This run uses the ASAP7 PDK with modified .lib files. The gates' delay, capacitance and power values were changed, so the results differ from those of the original ASAP7. The other PDK files (.lef, .gds, wire RC) are unchanged.

<file path="src/rtl/lsu_pkg.sv">
// Shared encodings for the load/store unit: funct3 access sizes and FSM states.
package lsu_pkg;

    localparam int WORD_BYTES = 4;

    localparam logic [2:0] SZ_B  = 3'b000;
    localparam logic [2:0] SZ_H  = 3'b001;
    localparam logic [2:0] SZ_W  = 3'b010;
    localparam logic [2:0] SZ_BU = 3'b100;
    localparam logic [2:0] SZ_HU = 3'b101;

    typedef enum logic [1:0] {
        ST_IDLE   = 2'd0,
        ST_ACCESS = 2'd1,
        ST_DONE   = 2'd2
    } lsu_state_t;

endpackage

</file>
<file path="src/rtl/lsu_align.sv">
// Combinational lane logic: byte enables, store replication, alignment check, load extension.
module lsu_align
    import lsu_pkg::*;
(
    input  logic [2:0]            size,
    input  logic [1:0]            addr_lo,
    input  logic [31:0]           wdata,
    input  logic [31:0]           rdata_word,
    output logic [WORD_BYTES-1:0] be,
    output logic [31:0]           wdata_rep,
    output logic                  misaligned,
    output logic [31:0]           rdata_ext
);

    logic        is_b;
    logic        is_h;
    logic        is_signed;
    logic [31:0] lane;

    // Decode the size; anything that is not a byte or half access behaves as a word.
    always_comb begin
        is_b       = (size == SZ_B) || (size == SZ_BU);
        is_h       = (size == SZ_H) || (size == SZ_HU);
        is_signed  = (size == SZ_B) || (size == SZ_H);
        // Shifting the word right by the byte offset puts the addressed lane at bit 0;
        // aligned halves only ever use offsets 0 and 2.
        lane       = rdata_word >> {addr_lo, 3'b000};
        be         = '1;
        wdata_rep  = wdata;
        misaligned = 1'b0;
        rdata_ext  = rdata_word;
        if (is_b) begin
            be        = 4'b0001 << addr_lo;
            wdata_rep = {4{wdata[7:0]}};
            rdata_ext = is_signed ? {{24{lane[7]}}, lane[7:0]} : {24'd0, lane[7:0]};
        end else if (is_h) begin
            be         = 4'b0011 << addr_lo;
            wdata_rep  = {2{wdata[15:0]}};
            misaligned = addr_lo[0];
            rdata_ext  = is_signed ? {{16{lane[15]}}, lane[15:0]} : {16'd0, lane[15:0]};
        end else begin
            misaligned = (addr_lo != 2'b00);
        end
    end

endmodule

</file>
<file path="src/rtl/load_store_unit.sv">
// Data-memory port: one load/store per request, req/ready handshake with timeout.
module load_store_unit
    import lsu_pkg::*;
#(
    parameter int TIMEOUT = 255
) (
    input  logic        clk,
    input  logic        reset,
    input  logic        req_valid,
    input  logic        req_we,
    input  logic [2:0]  size,
    input  logic [31:0] addr,
    input  logic [31:0] wdata,
    output logic        busy,
    output logic        done,
    output logic [31:0] rdata,
    output logic        misaligned,
    output logic        timeout_err,
    output logic        m_req,
    output logic        m_we,
    output logic [31:0] m_addr,
    output logic [3:0]  m_be,
    output logic [31:0] m_wdata,
    input  logic        m_ready,
    input  logic [31:0] m_rdata
);

    localparam logic [7:0] TO_LIMIT = 8'(TIMEOUT);

    lsu_state_t  state, state_nxt;
    logic        we_q;
    logic [2:0]  size_q;
    logic [1:0]  addr_lo_q;
    logic [7:0]  cnt;

    logic        accept, fin_ok, fin_to;
    logic [2:0]  al_size;
    logic [1:0]  al_lo;
    logic [3:0]  al_be;
    logic [31:0] al_wdata, al_rdata;
    logic        al_mis;

    // One aligner serves both phases: request inputs in IDLE, latched values afterwards.
    assign al_size = (state == ST_IDLE) ? size      : size_q;
    assign al_lo   = (state == ST_IDLE) ? addr[1:0] : addr_lo_q;

    lsu_align u_align (
        .size       (al_size),
        .addr_lo    (al_lo),
        .wdata      (wdata),
        .rdata_word (m_rdata),
        .be         (al_be),
        .wdata_rep  (al_wdata),
        .misaligned (al_mis),
        .rdata_ext  (al_rdata)
    );

    // State register.
    always_ff @(posedge clk) begin
        if (reset) state <= ST_IDLE;
        else       state <= state_nxt;
    end

    // Next-state and transition strobes; m_ready wins over an expiring counter.
    always_comb begin
        state_nxt = state;
        accept    = 1'b0;
        fin_ok    = 1'b0;
        fin_to    = 1'b0;
        case (state)
            ST_IDLE: begin
                if (req_valid) begin
                    accept    = 1'b1;
                    state_nxt = al_mis ? ST_DONE : ST_ACCESS;
                end
            end
            ST_ACCESS: begin
                if (m_ready) begin
                    fin_ok    = 1'b1;
                    state_nxt = ST_DONE;
                end else if (cnt == TO_LIMIT) begin
                    fin_to    = 1'b1;
                    state_nxt = ST_DONE;
                end
            end
            ST_DONE:  state_nxt = ST_IDLE;
            default:  state_nxt = ST_IDLE;
        endcase
    end

    // Registered outputs and latched request fields, all derived from the next state.
    always_ff @(posedge clk) begin
        if (reset) begin
            busy        <= 1'b0;
            done        <= 1'b0;
            m_req       <= 1'b0;
            m_we        <= 1'b0;
            m_addr      <= '0;
            m_be        <= '0;
            m_wdata     <= '0;
            rdata       <= '0;
            misaligned  <= 1'b0;
            timeout_err <= 1'b0;
            cnt         <= '0;
            we_q        <= 1'b0;
            size_q      <= '0;
            addr_lo_q   <= '0;
        end else begin
            busy  <= (state_nxt != ST_IDLE);
            done  <= (state_nxt == ST_DONE);
            m_req <= (state_nxt == ST_ACCESS);
            if (accept) begin
                we_q        <= req_we;
                size_q      <= size;
                addr_lo_q   <= addr[1:0];
                m_addr      <= {addr[31:2], 2'b00};
                m_be        <= req_we ? al_be : 4'b1111;
                m_wdata     <= al_wdata;
                m_we        <= req_we && !al_mis;
                misaligned  <= al_mis;
                timeout_err <= 1'b0;
                cnt         <= '0;
                if (al_mis) rdata <= '0;
            end
            if (state == ST_ACCESS && state_nxt == ST_ACCESS && cnt != 8'hFF)
                cnt <= cnt + 8'd1;
            if (fin_ok) begin
                m_we <= 1'b0;
                if (!we_q) rdata <= al_rdata;
            end
            if (fin_to) begin
                m_we        <= 1'b0;
                timeout_err <= 1'b1;
            end
        end
    end

endmodule

</file>
<file path="config.mk">
export PLATFORM = asap7
export DESIGN_NAME = load_store_unit
export DESIGN_NICKNAME = d
export VERILOG_FILES = /design/src/rtl/lsu_pkg.sv /design/src/rtl/lsu_align.sv /design/src/rtl/load_store_unit.sv
export SDC_FILE = /design/constraint.sdc
export NUM_CORES = 1
export LEC_CHECK = 0
export BC_NLDM_LIB_FILES = /design/modified/asap7sc7p5t_AO_RVT_FF_nldm_211120.lib /design/modified/asap7sc7p5t_INVBUF_RVT_FF_nldm_220122.lib /design/modified/asap7sc7p5t_OA_RVT_FF_nldm_211120.lib /design/modified/asap7sc7p5t_SIMPLE_RVT_FF_nldm_211120.lib /design/modified/asap7sc7p5t_SEQ_RVT_FF_nldm_220123.lib
export BUFFER_PORTS_ARGS = -buffer_cell BUFx2_ASAP7_75t_R
export CAP_MARGIN = 10
export CORE_ASPECT_RATIO = 1.1
export CORE_MARGIN = 2
export CORE_UTILIZATION = 35
export CORNER = BC
export DETAILED_ROUTE_END_ITERATION = 8
export SLEW_MARGIN = 30
export SYNTH_ARGS = -nofsm -noshare
export SYNTH_HDL_FRONTEND = slang
export SYNTH_SLANG_ARGS = --single-unit
</file>
<file path="constraint.sdc">
# times in ps, capacitances in fF
create_clock -name clk -period 285 [get_ports clk]
set_clock_uncertainty 10 [all_clocks]
set_input_delay 42.75 -clock clk [delete_from_list [all_inputs] [get_ports clk]]
set_output_delay 42.75 -clock clk [all_outputs]
set_load 2 [all_outputs]
</file>
<file path="asap7_excerpts/config.mk">
# From asap7/config.mk (excerpt)
# The design's config.mk overrides what is set with ?=.
export DONT_USE_CELLS          = *x1p*_ASAP7* *xp*_ASAP7*
export DONT_USE_CELLS          += SDF* ICG*
export IO_PLACER_H             ?= M4
export IO_PLACER_V             ?= M5
export PLACE_DENSITY ?= 0.60
export MIN_ROUTING_LAYER       ?= M2
export MIN_CLK_ROUTING_LAYER   ?= M4
export MAX_ROUTING_LAYER       ?= M7
</file>
<file path="asap7_excerpts/tech.lef">
# From asap7/lef/asap7_tech_1x_201209.lef (excerpt)
LAYER M1
  TYPE ROUTING ;
  DIRECTION VERTICAL ;
  PITCH 0.036 ;
  WIDTH 0.018 ;
END M1
LAYER M2
  TYPE ROUTING ;
  DIRECTION HORIZONTAL ;
  WIDTH 0.018 ;
  PITCH 0.045 0.036 ;
END M2
LAYER M3
  TYPE ROUTING ;
  DIRECTION VERTICAL ;
  PITCH 0.036 ;
  WIDTH 0.018 ;
END M3
LAYER M4
  TYPE ROUTING ;
  DIRECTION HORIZONTAL ;
  PITCH 0.048 ;
  WIDTH 0.024 ;
END M4
LAYER M5
  TYPE ROUTING ;
  DIRECTION VERTICAL ;
  PITCH 0.048 ;
  WIDTH 0.024 ;
END M5
LAYER M6
  TYPE ROUTING ;
  DIRECTION HORIZONTAL ;
  PITCH 0.064 ;
  WIDTH 0.032 ;
END M6
LAYER M7
  TYPE ROUTING ;
  DIRECTION VERTICAL ;
  PITCH 0.064 ;
  WIDTH 0.032 ;
  TYPE ROUTING ;
  DIRECTION VERTICAL ;
END M7
# From asap7/lef/asap7sc7p5t_28_R_1x_220121a.lef (excerpt)
SITE asap7sc7p5t
  CLASS CORE ;
  SIZE 0.054 BY 0.270 ;
END asap7sc7p5t
</file>
<file path="asap7_excerpts/setRC.tcl">
# From asap7/setRC.tcl (excerpt)
# kohm/um and fF/um, for estimates until the routed wires are extracted.
set_layer_rc -layer M2 -resistance 4.62311E-02 -capacitance 1.84542E-01
set_layer_rc -layer M3 -resistance 3.63251E-02 -capacitance 1.53955E-01
set_layer_rc -layer M4 -resistance 2.03083E-02 -capacitance 1.89434E-01
set_layer_rc -layer M5 -resistance 1.93005E-02 -capacitance 1.71593E-01
set_layer_rc -layer M6 -resistance 1.18619E-02 -capacitance 1.76146E-01
set_layer_rc -layer M7 -resistance 1.25311E-02 -capacitance 1.47030E-01
set_wire_rc -signal -resistance 3.23151E-02 -capacitance 1.73323E-01
set_wire_rc -clock -resistance 5.13971E-02 -capacitance 1.44549E-01
</file>
<file path="asap7_excerpts/modified/cells.lib">
/* modified .lib: these are not the original PDK's values */
/* Excerpt of the modified library that the flow read. Cells: for some kinds of gate, the type with
   the most instances after synthesis (run 1). It also covers part of the worst setup path after
   layout (run 1). Some of that path's arcs have their delay table, with only the index points near
   the path's slews and loads. Further tables are examples, with their first few index points only.
   All files have the units and conditions of the first. Other cells, attributes and tables are
   omitted. */
/* /design/modified/asap7sc7p5t_AO_RVT_FF_nldm_211120.lib (modified) */
library (asap7sc7p5t_AO_RVT_FF_nldm_211120) {
  delay_model : table_lookup;
  capacitive_load_unit (1,ff);
  leakage_power_unit : "1pW";
  time_unit : "1ps";
  voltage_unit : "1V";
  nom_voltage : 0.77;
  lu_table_template (delay_template_7x7_x1) {
    variable_1 : input_net_transition;
    variable_2 : total_output_net_capacitance;
  }
  power_lut_template (power_template_7x7_x1) {
    variable_1 : input_transition_time;
    variable_2 : total_output_net_capacitance;
  }
  cell (AO21x1_ASAP7_75t_R) {
    area : 0.08748;
    leakage_power () {
      value : 54.13;
    }
    pin (Y) {
      direction : output;
      function : "(A1 * A2) + (B)";
      max_capacitance : 46.08;
      timing () {
        related_pin : "A1";
        timing_sense : positive_unate;
        timing_type : combinational;
        cell_rise (delay_template_7x7_x1) {
          index_1 ("5, 10");
          index_2 ("0.72, 1.44");
          values ( \
            "11.075, 13.118", \
            "11.8635, 13.91" \
          );
        }
      }
      internal_power () {
        related_pin : "B";
        when : "(!A1 * !A2)";
        rise_power (power_template_7x7_x1) {
          index_1 ("5, 10, 20");
          index_2 ("0.72, 1.44, 2.88");
          values ( \
            "0.0809659, 0.084775, 0.0880782", \
            "0.0770783, 0.0802126, 0.0836316", \
            "0.074802, 0.0776432, 0.0812539" \
          );
        }
      }
    }
    pin (A1) {
      direction : input;
      capacitance : 0.706809;
    }
    pin (A2) {
      direction : input;
      capacitance : 0.722957;
    }
    pin (B) {
      direction : input;
      capacitance : 0.723288;
    }
  }
}
/* /design/modified/asap7sc7p5t_INVBUF_RVT_FF_nldm_220122.lib (modified) */
library (asap7sc7p5t_INVBUF_RVT_FF_nldm_211120) {
  lu_table_template (delay_template_7x7_x1) {
    variable_1 : input_net_transition;
    variable_2 : total_output_net_capacitance;
  }
  cell (BUFx2_ASAP7_75t_R) {
    area : 0.0729;
    leakage_power () {
      value : 75.6714;
    }
    pin (Y) {
      direction : output;
      function : "A";
      max_capacitance : 92.16;
    }
    pin (A) {
      direction : input;
      capacitance : 0.600124;
    }
  }
  cell (BUFx3_ASAP7_75t_R) {
    area : 0.08748;
    pin (Y) {
      direction : output;
      function : "A";
      max_capacitance : 92.16;
      timing () {
        related_pin : "A";
        timing_sense : positive_unate;
        timing_type : combinational;
        cell_rise (delay_template_7x7_x1) {
          index_1 ("10, 20, 40");
          index_2 ("11.52, 23.04");
          values ( \
            "20.4446, 29.5974", \
            "22.8361, 31.9919", \
            "26.181, 35.2962" \
          );
        }
      }
    }
    pin (A) {
      direction : input;
      capacitance : 0.721254;
    }
  }
  cell (INVx1_ASAP7_75t_R) {
    area : 0.04374;
    leakage_power () {
      value : 23.4837;
    }
    pin (Y) {
      direction : output;
      function : "!A";
      max_capacitance : 46.08;
      timing () {
        related_pin : "A";
        timing_sense : negative_unate;
        timing_type : combinational;
        cell_rise (delay_template_7x7_x1) {
          index_1 ("5, 10");
          index_2 ("0.72, 1.44, 2.88");
          values ( \
            "5.66287, 7.81609, 12.0325", \
            "7.27438, 9.64965, 13.847" \
          );
        }
      }
    }
    pin (A) {
      direction : input;
      capacitance : 0.656367;
    }
  }
}
/* /design/modified/asap7sc7p5t_OA_RVT_FF_nldm_211120.lib (modified) */
library (asap7sc7p5t_OA_RVT_FF_nldm_211120) {
  lu_table_template (delay_template_7x7_x1) {
    variable_1 : input_net_transition;
    variable_2 : total_output_net_capacitance;
  }
  power_lut_template (power_template_7x7_x1) {
    variable_1 : input_transition_time;
    variable_2 : total_output_net_capacitance;
  }
  cell (OA211x2_ASAP7_75t_R) {
    area : 0.11664;
    leakage_power () {
      value : 51.6389;
    }
    pin (Y) {
      direction : output;
      function : "(A1 * B * C) + (A2 * B * C)";
      max_capacitance : 92.16;
      internal_power () {
        related_pin : "C";
        when : "(!A1 * A2 * B)";
        rise_power (power_template_7x7_x1) {
          index_1 ("5, 10, 20");
          index_2 ("1.44, 2.88, 5.76");
          values ( \
            "0.222521, 0.228338, 0.237292", \
            "0.220458, 0.226078, 0.235109", \
            "0.217896, 0.222645, 0.225414" \
          );
        }
      }
    }
    pin (A1) {
      direction : input;
      capacitance : 0.627753;
    }
    pin (A2) {
      direction : input;
      capacitance : 0.661686;
    }
    pin (B) {
      direction : input;
      capacitance : 0.50694;
    }
    pin (C) {
      direction : input;
      capacitance : 0.518823;
    }
  }
  cell (OA31x2_ASAP7_75t_R) {
    area : 0.2187;
    pin (Y) {
      direction : output;
      function : "(A1 * B1) + (A2 * B1) + (A3 * B1)";
      max_capacitance : 92.16;
      timing () {
        related_pin : "A2";
        timing_sense : positive_unate;
        timing_type : combinational;
        cell_rise (delay_template_7x7_x1) {
          index_1 ("20, 40");
          index_2 ("5.76, 11.52, 23.04, 46.08");
          values ( \
            "35.9623, 45.4183, 63.3563, 98.742", \
            "41.7928, 51.208, 69.1597, 104.519" \
          );
        }
      }
    }
    pin (A1) {
      direction : input;
      capacitance : 1.13316;
    }
    pin (A2) {
      direction : input;
      capacitance : 1.13815;
    }
    pin (A3) {
      direction : input;
      capacitance : 1.34408;
    }
    pin (B1) {
      direction : input;
      capacitance : 0.64515;
    }
  }
}
/* /design/modified/asap7sc7p5t_SIMPLE_RVT_FF_nldm_211120.lib (modified) */
library (asap7sc7p5t_SIMPLE_RVT_FF_nldm_250407) {
  lu_table_template (delay_template_7x7) {
    variable_1 : input_net_transition;
    variable_2 : total_output_net_capacitance;
  }
  cell (AND3x1_ASAP7_75t_R) {
    area : 0.08748;
    cell_leakage_power : 45.1376;
    leakage_power () {
      value : 45.1376;
    }
    pin (Y) {
      direction : output;
      function : "(A * B * C)";
      max_capacitance : 46.08;
    }
    pin (A) {
      direction : input;
      capacitance : 0.58799;
    }
    pin (B) {
      direction : input;
      capacitance : 0.551202;
    }
    pin (C) {
      direction : input;
      capacitance : 0.580875;
    }
  }
  cell (AND4x2_ASAP7_75t_R) {
    area : 0.11664;
    pin (Y) {
      direction : output;
      function : "(A * B * C * D)";
      max_capacitance : 92.16;
      timing () {
        related_pin : "C";
        timing_sense : positive_unate;
        timing_type : combinational;
        cell_rise (delay_template_7x7) {
          index_1 ("5, 10, 20, 40");
          index_2 ("2.88, 5.76, 11.52");
          values ( \
            "23.9876, 28.3568, 35.718", \
            "24.6287, 28.9947, 36.3581", \
            "25.8146, 30.1776, 37.5421", \
            "27.9773, 32.3848, 39.7775" \
          );
        }
      }
    }
    pin (A) {
      direction : input;
      capacitance : 0.591163;
    }
    pin (B) {
      direction : input;
      capacitance : 0.552278;
    }
    pin (C) {
      direction : input;
      capacitance : 0.55023;
    }
    pin (D) {
      direction : input;
      capacitance : 0.566188;
    }
  }
  cell (NAND2x1_ASAP7_75t_R) {
    area : 0.08748;
    cell_leakage_power : 39.4323;
    leakage_power () {
      value : 39.4323;
    }
    pin (Y) {
      direction : output;
      function : "(!A) + (!B)";
      max_capacitance : 46.08;
    }
    pin (A) {
      direction : input;
      capacitance : 1.29478;
    }
    pin (B) {
      direction : input;
      capacitance : 1.29666;
    }
  }
  cell (NAND2x2_ASAP7_75t_R) {
    area : 0.1458;
    pin (Y) {
      direction : output;
      function : "(!A) + (!B)";
      max_capacitance : 92.16;
      timing () {
        related_pin : "B";
        timing_sense : negative_unate;
        timing_type : combinational;
        cell_rise (delay_template_7x7) {
          index_1 ("20, 40, 80, 160");
          index_2 ("2.88, 5.76, 11.52");
          values ( \
            "14.002, 18.8114, 27.2484", \
            "18.4712, 24.7842, 34.6729", \
            "25.0542, 33.3431, 46.338", \
            "34.8061, 45.8051, 62.9965" \
          );
        }
      }
    }
    pin (A) {
      direction : input;
      capacitance : 2.51891;
    }
    pin (B) {
      direction : input;
      capacitance : 2.66611;
    }
  }
  cell (NOR2x1_ASAP7_75t_R) {
    area : 0.08748;
    cell_leakage_power : 35.3221;
    leakage_power () {
      value : 35.3221;
    }
    pin (Y) {
      direction : output;
      function : "(!A * !B)";
      max_capacitance : 46.08;
      timing () {
        related_pin : "A";
        timing_sense : negative_unate;
        timing_type : combinational;
        cell_rise (delay_template_7x7) {
          index_1 ("5, 10");
          index_2 ("0.72, 1.44, 2.88");
          values ( \
            "9.54156, 12.1981, 17.3939", \
            "11.2554, 13.9967, 19.2186" \
          );
        }
      }
    }
    pin (A) {
      direction : input;
      capacitance : 1.18749;
    }
    pin (B) {
      direction : input;
      capacitance : 1.20357;
    }
  }
  cell (OR2x2_ASAP7_75t_R) {
    area : 0.08748;
    cell_leakage_power : 48.0596;
    leakage_power () {
      value : 48.0596;
    }
    pin (Y) {
      direction : output;
      function : "(A) + (B)";
      max_capacitance : 92.16;
    }
    pin (A) {
      direction : input;
      capacitance : 0.643013;
    }
    pin (B) {
      direction : input;
      capacitance : 0.640687;
    }
  }
  cell (OR3x1_ASAP7_75t_R) {
    area : 0.08748;
    pin (Y) {
      direction : output;
      function : "(A) + (B) + (C)";
      max_capacitance : 46.08;
      timing () {
        related_pin : "C";
        timing_sense : positive_unate;
        timing_type : combinational;
        cell_rise (delay_template_7x7) {
          index_1 ("20, 40");
          index_2 ("1.44, 2.88");
          values ( \
            "15.5262, 19.1711", \
            "18.333, 21.9685" \
          );
        }
      }
    }
    pin (A) {
      direction : input;
      capacitance : 0.732138;
    }
    pin (B) {
      direction : input;
      capacitance : 0.686769;
    }
    pin (C) {
      direction : input;
      capacitance : 0.72382;
    }
  }
  cell (TIELOx1_ASAP7_75t_R) {
    area : 0.04374;
    cell_leakage_power : 0.6395;
    leakage_power () {
      value : 0.6395;
    }
    pin (L) {
      direction : output;
      function : "0";
    }
  }
}
/* /design/modified/asap7sc7p5t_SEQ_RVT_FF_nldm_220123.lib (modified) */
library (asap7sc7p5t_SEQ_RVT_FF_nldm_220123) {
  lu_table_template (delay_template_7x7) {
    variable_1 : input_net_transition;
    variable_2 : total_output_net_capacitance;
  }
  power_lut_template (passive_power_template_7x1) {
    variable_1 : input_transition_time;
  }
  cell (DFFHQNx1_ASAP7_75t_R) {
    area : 0.2916;
    leakage_power () {
      value : 123.572;
    }
    pin (QN) {
      direction : output;
      function : "IQN";
      max_capacitance : 46.08;
      timing () {
        related_pin : "CLK";
        timing_sense : non_unate;
        timing_type : rising_edge;
        cell_fall (delay_template_7x7) {
          index_1 ("5, 10");
          index_2 ("5.76, 11.52, 23.04");
          values ( \
            "44.3744, 57.3787, 81.3652", \
            "45.7195, 58.7109, 82.7117" \
          );
        }
      }
    }
    pin (CLK) {
      direction : input;
      capacitance : 0.52723;
      internal_power () {
        when : "(!D * !QN)";
        fall_power (passive_power_template_7x1) {
          index_1 ("5, 10, 20");
          values ( \
            "0.386867, 0.383744, 0.380965" \
          );
        }
      }
    }
    pin (D) {
      direction : input;
      capacitance : 0.627563;
    }
    ff (IQN,IQNN) {
      clocked_on : "CLK";
      next_state : "!D";
    }
  }
}
</file>
The following results are with the modified .lib, not the original.
**Use of the excerpt's cells after synthesis (run 1)**

Cells by type:

| cell type | number | area of all instances (sq um) |
|---|---|---|
| INVx1 | 127 | 5.555 |
| DFFHQNx1 | 118 | 34.409 |
| OA211x2 | 74 | 8.631 |
| AO21x1 | 69 | 6.036 |
| AND3x1 | 59 | 5.161 |
| OR2x2 | 53 | 4.636 |
| BUFx2 | 50 | 3.645 |
| NAND2x1 | 27 | 2.362 |
| OR3x1 | 22 | 1.925 |
| NOR2x1 | 9 | 0.787 |
| NAND2x2 | 2 | 0.292 |
| OA31x2 | 1 | 0.219 |
| AND4x2 | 1 | 0.117 |
| BUFx3 | 1 | 0.087 |
| TIELOx1 | 1 | 0.044 |
| other types (16) | 159 | 18.079 |
| all cells | 773 | 91.985 |

**Worst setup path after layout (run 1), arc by arc**

Extracted parasitics: loads include the wires, and delays are computed at the effective capacitance, not at the whole load.

- Path type: register to register
- Launch clock arrival: 53.8 ps

Arc by arc:

| cell type | pins | transitions | wire delay to the input (ps) | slew at the input (ps) | load (fF) | arc delay (ps) |
|---|---|---|---|---|---|---|
| DFFHQNx1 | CLK->QN | rise->fall | 0.0 | 9.3 | 7.89 | 50.1 |
| NAND2x2 | B->Y | fall->rise | 0.6 | 44.3 | 7.79 | 28.8 |
| BUFx3 | A->Y | rise->rise | 0.6 | 37.8 | 15.42 | 28.2 |
| OR3x1 | C->Y | rise->rise | 1.3 | 32.3 | 2.67 | 20.3 |
| AND4x2 | C->Y | rise->rise | 0.2 | 17.4 | 5.30 | 28.9 |
| OA31x2 | A2->Y | rise->rise | 0.5 | 20.7 | 22.95 | 56.9 |
| OAI21x1 | A2->Y | rise->fall | 12.2 | 98.9 | 0.76 | 15.1 |
| OA21x2 | B->Y | fall->fall | 0.0 | 24.5 | 0.69 | 19.8 |

- Data arrival time: 317.3 ps
- Data required time: 325.1 ps
- Slack: 7.7 ps

The following results are with the modified .lib, not the original.
==> results.cfg, run 1 <==
[sta]
hold_ws_ps = 5.557
tns_ps = 0
worst_pin_slew_ps = 113.9
fin_crit_ps = 277.3
grt_setup_unrepaired = no
period_share_pct = 97.29
fmax_mhz = 3607
finalSetupViolations = 0
relSlewSlack_pct = 64.41
finalHoldViolCount = 0
drv_slew = 0

[floorplanning]
core_region_area_sq_um = 257.6
num_rows = 62
die_area_sq_um = 408.7
io_pins = 210
die_height_microns = 21.00
start_util_pct = 35.70
die_x_microns = 19.46

[cells_and_area]
fillers = 1400
diodes = 0
drive_gt1_share_pct = 50.20
syn_to_final_growth_pct = 25.11
nNetsFinal = 1091

[detailed_routing]
wl_microns = 2741
route.detailed.drc = 0
via_per_inst = 6.977
drt_iter0_drc = 161
dr.pass1.iters = 4
ant_nets = 0
wl_per_cell_microns = 2.439
vias = 7842

[cts]
cts_buffer_depth = 2
cts_tree = built
cts.sinks = 118
cts_resized = 0
cts-htree-levels = 4
path_clk_slew_ps = 9
clk_latency_ps = 56
root_buffer = BUFx4
cts_buffers = 17

[global_route]
grt_pass1_wl_microns = 4067
use_m2_pct = 16.61
grtUsagem4_pct = 3.979
top_usage_layer = M2
grt_max_degree = 67
grt.overflow.total = 0
grt.m3_usage_pct = 14.39
grt_usage_pct = 7.879
grt_pass1_vias = 7140

[critical_path]
required_ps = 325
critPathKind = flop to flop
worstPathMaxFanout = 18
end_kind = flop
arrival_ps = 317
start_kind = flop

[logic_synthesis]
synth.avg_cell_area_sq_um = 0.1190
synthTopCellsByCount = 127 x INVx1, 118 x DFFHQNx1, 74 x OA211x2, 74 x OA21x2, 69 x AO21x1
syn-instance-count = 773
synth_most_common_cell = INVx1
yosys_most_used_dff = DFFHQNx1
yosys_warnings = 1
async_flop_share_pct = 0
synth_area_leaders = DFFHQNx1 37%, OA211x2 9.4%, OA21x2 8.2%
syn-cell-area_sq_um = 91.99
synth_cell_types = 31
synth_top_area_cell = DFFHQNx1
ys_seq_area_share_pct = 37.41
ys_seq_elements = 118
synth_top_area_share_pct = 37.41

[power]
p_per_area_mw_per_mm2 = 15510
worst_ir_drop_vdd_v = 0.004720
p_leak_nw = 51.59
power_mw = 1.785

[placement]
dpl.hpwl_microns = 2079
gp_congestion = 0.5566
portBuffers = 207

[hold_path]
min_path_type = input pin to flop

[status]
status = finished clean

[job]
maxCapViolations = 0
-- power breakdown --
part           internal (mW)  switching (mW)
Sequential             0.396          0.0404
Combinational          0.302           0.438
Clock                  0.315           0.294
-- metrics by stage --
step	util [%]	setup slack [ps]	instances	area, sq um
2_1_floorplan	-	48.61	774	92.03
3_3_place_gp	41.84	10.65	1062	107.8
3_5_place_dp	41.84	8.515	1062	107.8
4_1_cts	44.24	10.94	1109	114.0
5_1_grt	44.67	0.5133	1124	115.1
6_report	44.67	7.723	1124	115.1
-- logic make-up after synthesis --
| group | count (synthesis) | share of synthesized area (%) |
|---|---|---|
| flip-flops | 118 | 37.41 |
| buffers and inverters | 184 | 10.95 |
| other | 1 | 0.04755 |
| AND/OR/NAND/NOR | 191 | 18.51 |
| AO/OA/AOI/OAI | 279 | 33.08 |
-- layer usage --
| metal | part of all wire [%] | wire [microns] |
|---|---|---|
| M3 | 44 | 1217 |
| M2 | 37 | 1018 |
| M4 | 11 | 299 |
| M6 | 0 | 0 |
| M5 | 7.5 | 205 |
| M7 | 0 | 0 |
-- placed cells by master (no fill, tap or decap), types with 2 or more instances in the layout --
cell / count
AND2x2: 10
AND3x1: 59
AO21x1: 69
AO221x1: 3
AO32x1: 9
AOI211x1: 10
AOI21x1: 5
AOI22x1: 2
BUFx10: 16
BUFx12: 3
BUFx2: 240
BUFx3: 9
BUFx6f: 5
DFFHQNx1: 118
INVx1: 126
INVx3: 4
INVx5: 5
NAND2x1: 26
NAND2x2: 3
NOR2x1: 9
OA211x2: 74
OA21x2: 74
OAI21x1: 30
OR2x2: 53
OR3x1: 22
OR4x1: 5
TIELOx1: 2
-- cell type report --
| class | instances | area (sq um) | area share [%] |
|---|---|---|---|
| well taps | 124 | 3.616 | 3.142 |
| inverters | 127 | 5.570 | 4.840 |
| tie cells | 2 | 0.08748 | 0.07602 |
| clock buffers | 23 | 4.287 | 3.725 |
| flip-flops and latches | 118 | 34.41 | 29.90 |
| repair buffers | 251 | 18.79 | 16.33 |
| clock inverters | 9 | 0.8019 | 0.6968 |
| multi-input cells | 470 | 47.52 | 41.29 |
-- critical path, cell delays in order (launching register included) --
cell      delay, ps
DFFHQNx1         50
NAND2x2          29
BUFx3            28
OR3x1            20
AND4x2           29
OA31x2           57
OAI21x1          15
OA21x2           20
-- flip-flops by register name (all words and copies together) (netlist names) --
name and flops:
misaligned 1, m_we 1, cnt 8, rdata 32, state 1, m_wdata 32, we_q 1, m_addr 30
timeout_err 1, m_be 4, addr_lo_q 2, m_req 1, size_q 3, busy 1
-- what timing repair did --
action	4_1_cts	5_1_grt
setup buffers	0	0
hold buffers	15	15
hold endpoints to repair	15	15
-- final timing paths --
path / cells past startpoint / end / slack (ps) / from
worst min-delay path: 2 / size_q[2]$_SDFFE_PP0P_ / 6 / size[2]
worst max-delay path: 7 / rdata[19]$_SDFF_PP0_ / 8 / state[1]$_SDFF_PP0_
worst max register to register: 7 / rdata[19]$_SDFF_PP0_ / 8 / state[1]$_SDFF_PP0_
worst min register to register: 1 / m_wdata[8]$_SDFFE_PP0P_ / 26 / m_wdata[8]$_SDFFE_PP0P_
(Power assumes the default switching activity.)
==> inputs of run 2 (changes only) <==
Settings changed: CTS_BUF_LIST from default to BUFx8_ASAP7_75t_R, SKIP_CTS_REPAIR_TIMING from default to 1.
The following results are with the modified .lib, not the original.
==> run 2 against run 1 <==
Critical path depth unchanged. Worst hold slack improved by 7.4 ps. Critical path type unchanged. Sequential power about the same. Power down 6.5%. Via count down 2.1%. Largest cell class unchanged. Cell area shrank 2.7%. Die area is the same. Combinational power decreased by 1%. Non-clock buffer count shrank 30. Routed wire length fell by 0.88%. Fmax grew 0.93%.
==> results.cfg, run 2 (synthesis results as in run 1) <==
[critical_path]
worstPathMaxFanout = 18
start_kind = flop
critPathKind = flop to flop
end_kind = flop
crit_path_cell_trace = NAND2x2 > BUFx3 > OR3x1 > AND4x2 > OA31x2 > OAI21x1 > OA21x2
arrival_ps = 303
rrSetupSlack_ps = 10
crit_slowest_cell = OA31x2
path_buf_inv = 1
required_ps = 313
cp_top_family = compound AO/OA/AOI/OAI gates
cpPeakStageDelay_ps = 57

[job]
maxCapViolations = 0

[global_route]
grt_max_degree = 67
grt.overflow.total = 0
grt_pass1_wl_microns = 4052
grt_usage_pct = 7.853
grt_pass1_vias = 7073

[sta]
fmax_mhz = 3640
drv_slew = 0
finalSetupViolations = 0
hold_ws_ps = 12.96
finalHoldViolCount = 0
worst_pin_slew_ps = 109.4
tns_ps = 0
period_share_pct = 96.40
grt_setup_unrepaired = no
fin_crit_ps = 274.7
relSlewSlack_pct = 65.81

[cells_and_area]
mostFrequentLayoutCell = BUFx2
diodes = 0
drive_gt1_share_pct = 48.35
nNetsFinal = 1061
fillers = 1421
stdcell_area_sq_um = 111.9
syn_to_final_growth_pct = 21.68
top_regs = m_wdata (32), rdata (32), m_addr (30)
mostFrequentLayoutCells = 207 x BUFx2, 129 x INVx1, 118 x DFFHQNx1

[power]
p_int_mw = 0.9096
worst_ir_drop_vdd_v = 0.004690
seq_power_share_pct = 26.1
power.switching_mw = 0.7586
power_frac_comb_pct = 43.9
swShare_pct = 45.47
p_per_area_mw_per_mm2 = 14900
p_leak_nw = 49.35
p_clk_share_pct = 30.0

[detailed_routing]
ant_nets = 0
dr.pass1.iters = 4
wl_microns = 2717
route.detailed.drc = 0
via_per_inst = 7.017
wl_per_cell_microns = 2.484
vias = 7677
drt_iter0_drc = 140

[floorplanning]
die_x_microns = 19.46
die_area_sq_um = 408.7
die_height_microns = 21.00
io_pins = 210
start_util_pct = 35.70
core_region_area_sq_um = 257.6
num_rows = 62

[placement]
portBuffers = 207
gp_congestion = 0.5566
postPlaceCellArea_sq_um = 107.8
dpl.hpwl_microns = 2079

[cts]
cts.sinks = 118
cts_buffers = 17
root_buffer = BUFx8
path_clk_slew_ps = 13
cts_buffer_depth = 2
cts_tree = built
clk_latency_ps = 43
cts-htree-levels = 4

[status]
status = finished clean

[hold_path]
min_path_type = input pin to flop
## run 2: cell count changes in the layout (fill, tap and decap cells not counted)
cell / before / now
BUFx2: 240 / 207
BUFx8: 0 / 17
BUFx10: 16 / 0
BUFx12: 3 / 0
INVx1: 126 / 129
INVx3: 4 / 7
BUFx4: 1 / 0
## run 2: final timing paths
kind / start / end / depth (start not counted)
max: state[1]$_SDFF_PP0_ / rdata[19]$_SDFF_PP0_ / 7
min: addr[25] / m_addr[25]$_SDFFE_PP0P_ / 2
max reg2reg: state[1]$_SDFF_PP0_ / rdata[19]$_SDFF_PP0_ / 7
min reg2reg: m_wdata[8]$_SDFFE_PP0P_ / m_wdata[8]$_SDFFE_PP0P_ / 1
## run 2: per-layer routing
layer	track usage [%]	wire, microns	up-vias
M1	-	-	3001
M2	16.33	1005	4030
M3	14.30	1186	487
M4	4.232	310	159
M5	3.873	215	0
M6	0	0	0
M7	0	0	-
## run 2: layout make-up
type	instances	area, sq um	share of cell area, %
timing repair buffer	221	16.61	14.84
tie	2	0.08748	0.07816
sequential	118	34.41	30.74
clock buffer	17	2.974	2.657
tap	124	3.616	3.230
multi-input combinational	470	47.52	42.45
inverter	127	5.570	4.976
clock inverter	15	1.152	1.029
## run 2: power by group through the flow
stage | registers, mW | clock network, mW | logic, mW
after CTS | 0.436 | 0.509 | 0.737
after floorplan | 0.438 | 0 | 0.587
after detailed placement | 0.445 | 0 | 0.735
after global placement | 0.445 | 0 | 0.734
final | 0.436 | 0.500 | 0.732
after global routing | 0.439 | 0.529 | 0.770
## run 2: stage by stage
| step | total power, mW | instances | setup slack, ps | utilization (%) |
|---|---|---|---|---|
| finish | 1.668 | 1094 | 10.27 | 43.45 |
| global route | 1.739 | 1094 | 0.8052 | 43.45 |
| CTS | 1.682 | 1094 | 11.76 | 43.45 |
| detailed placement | 1.180 | 1062 | 8.515 | 41.84 |
| global placement | 1.179 | 1062 | 10.65 | 41.84 |
| floorplan | 1.025 | 774 | 48.61 | - |
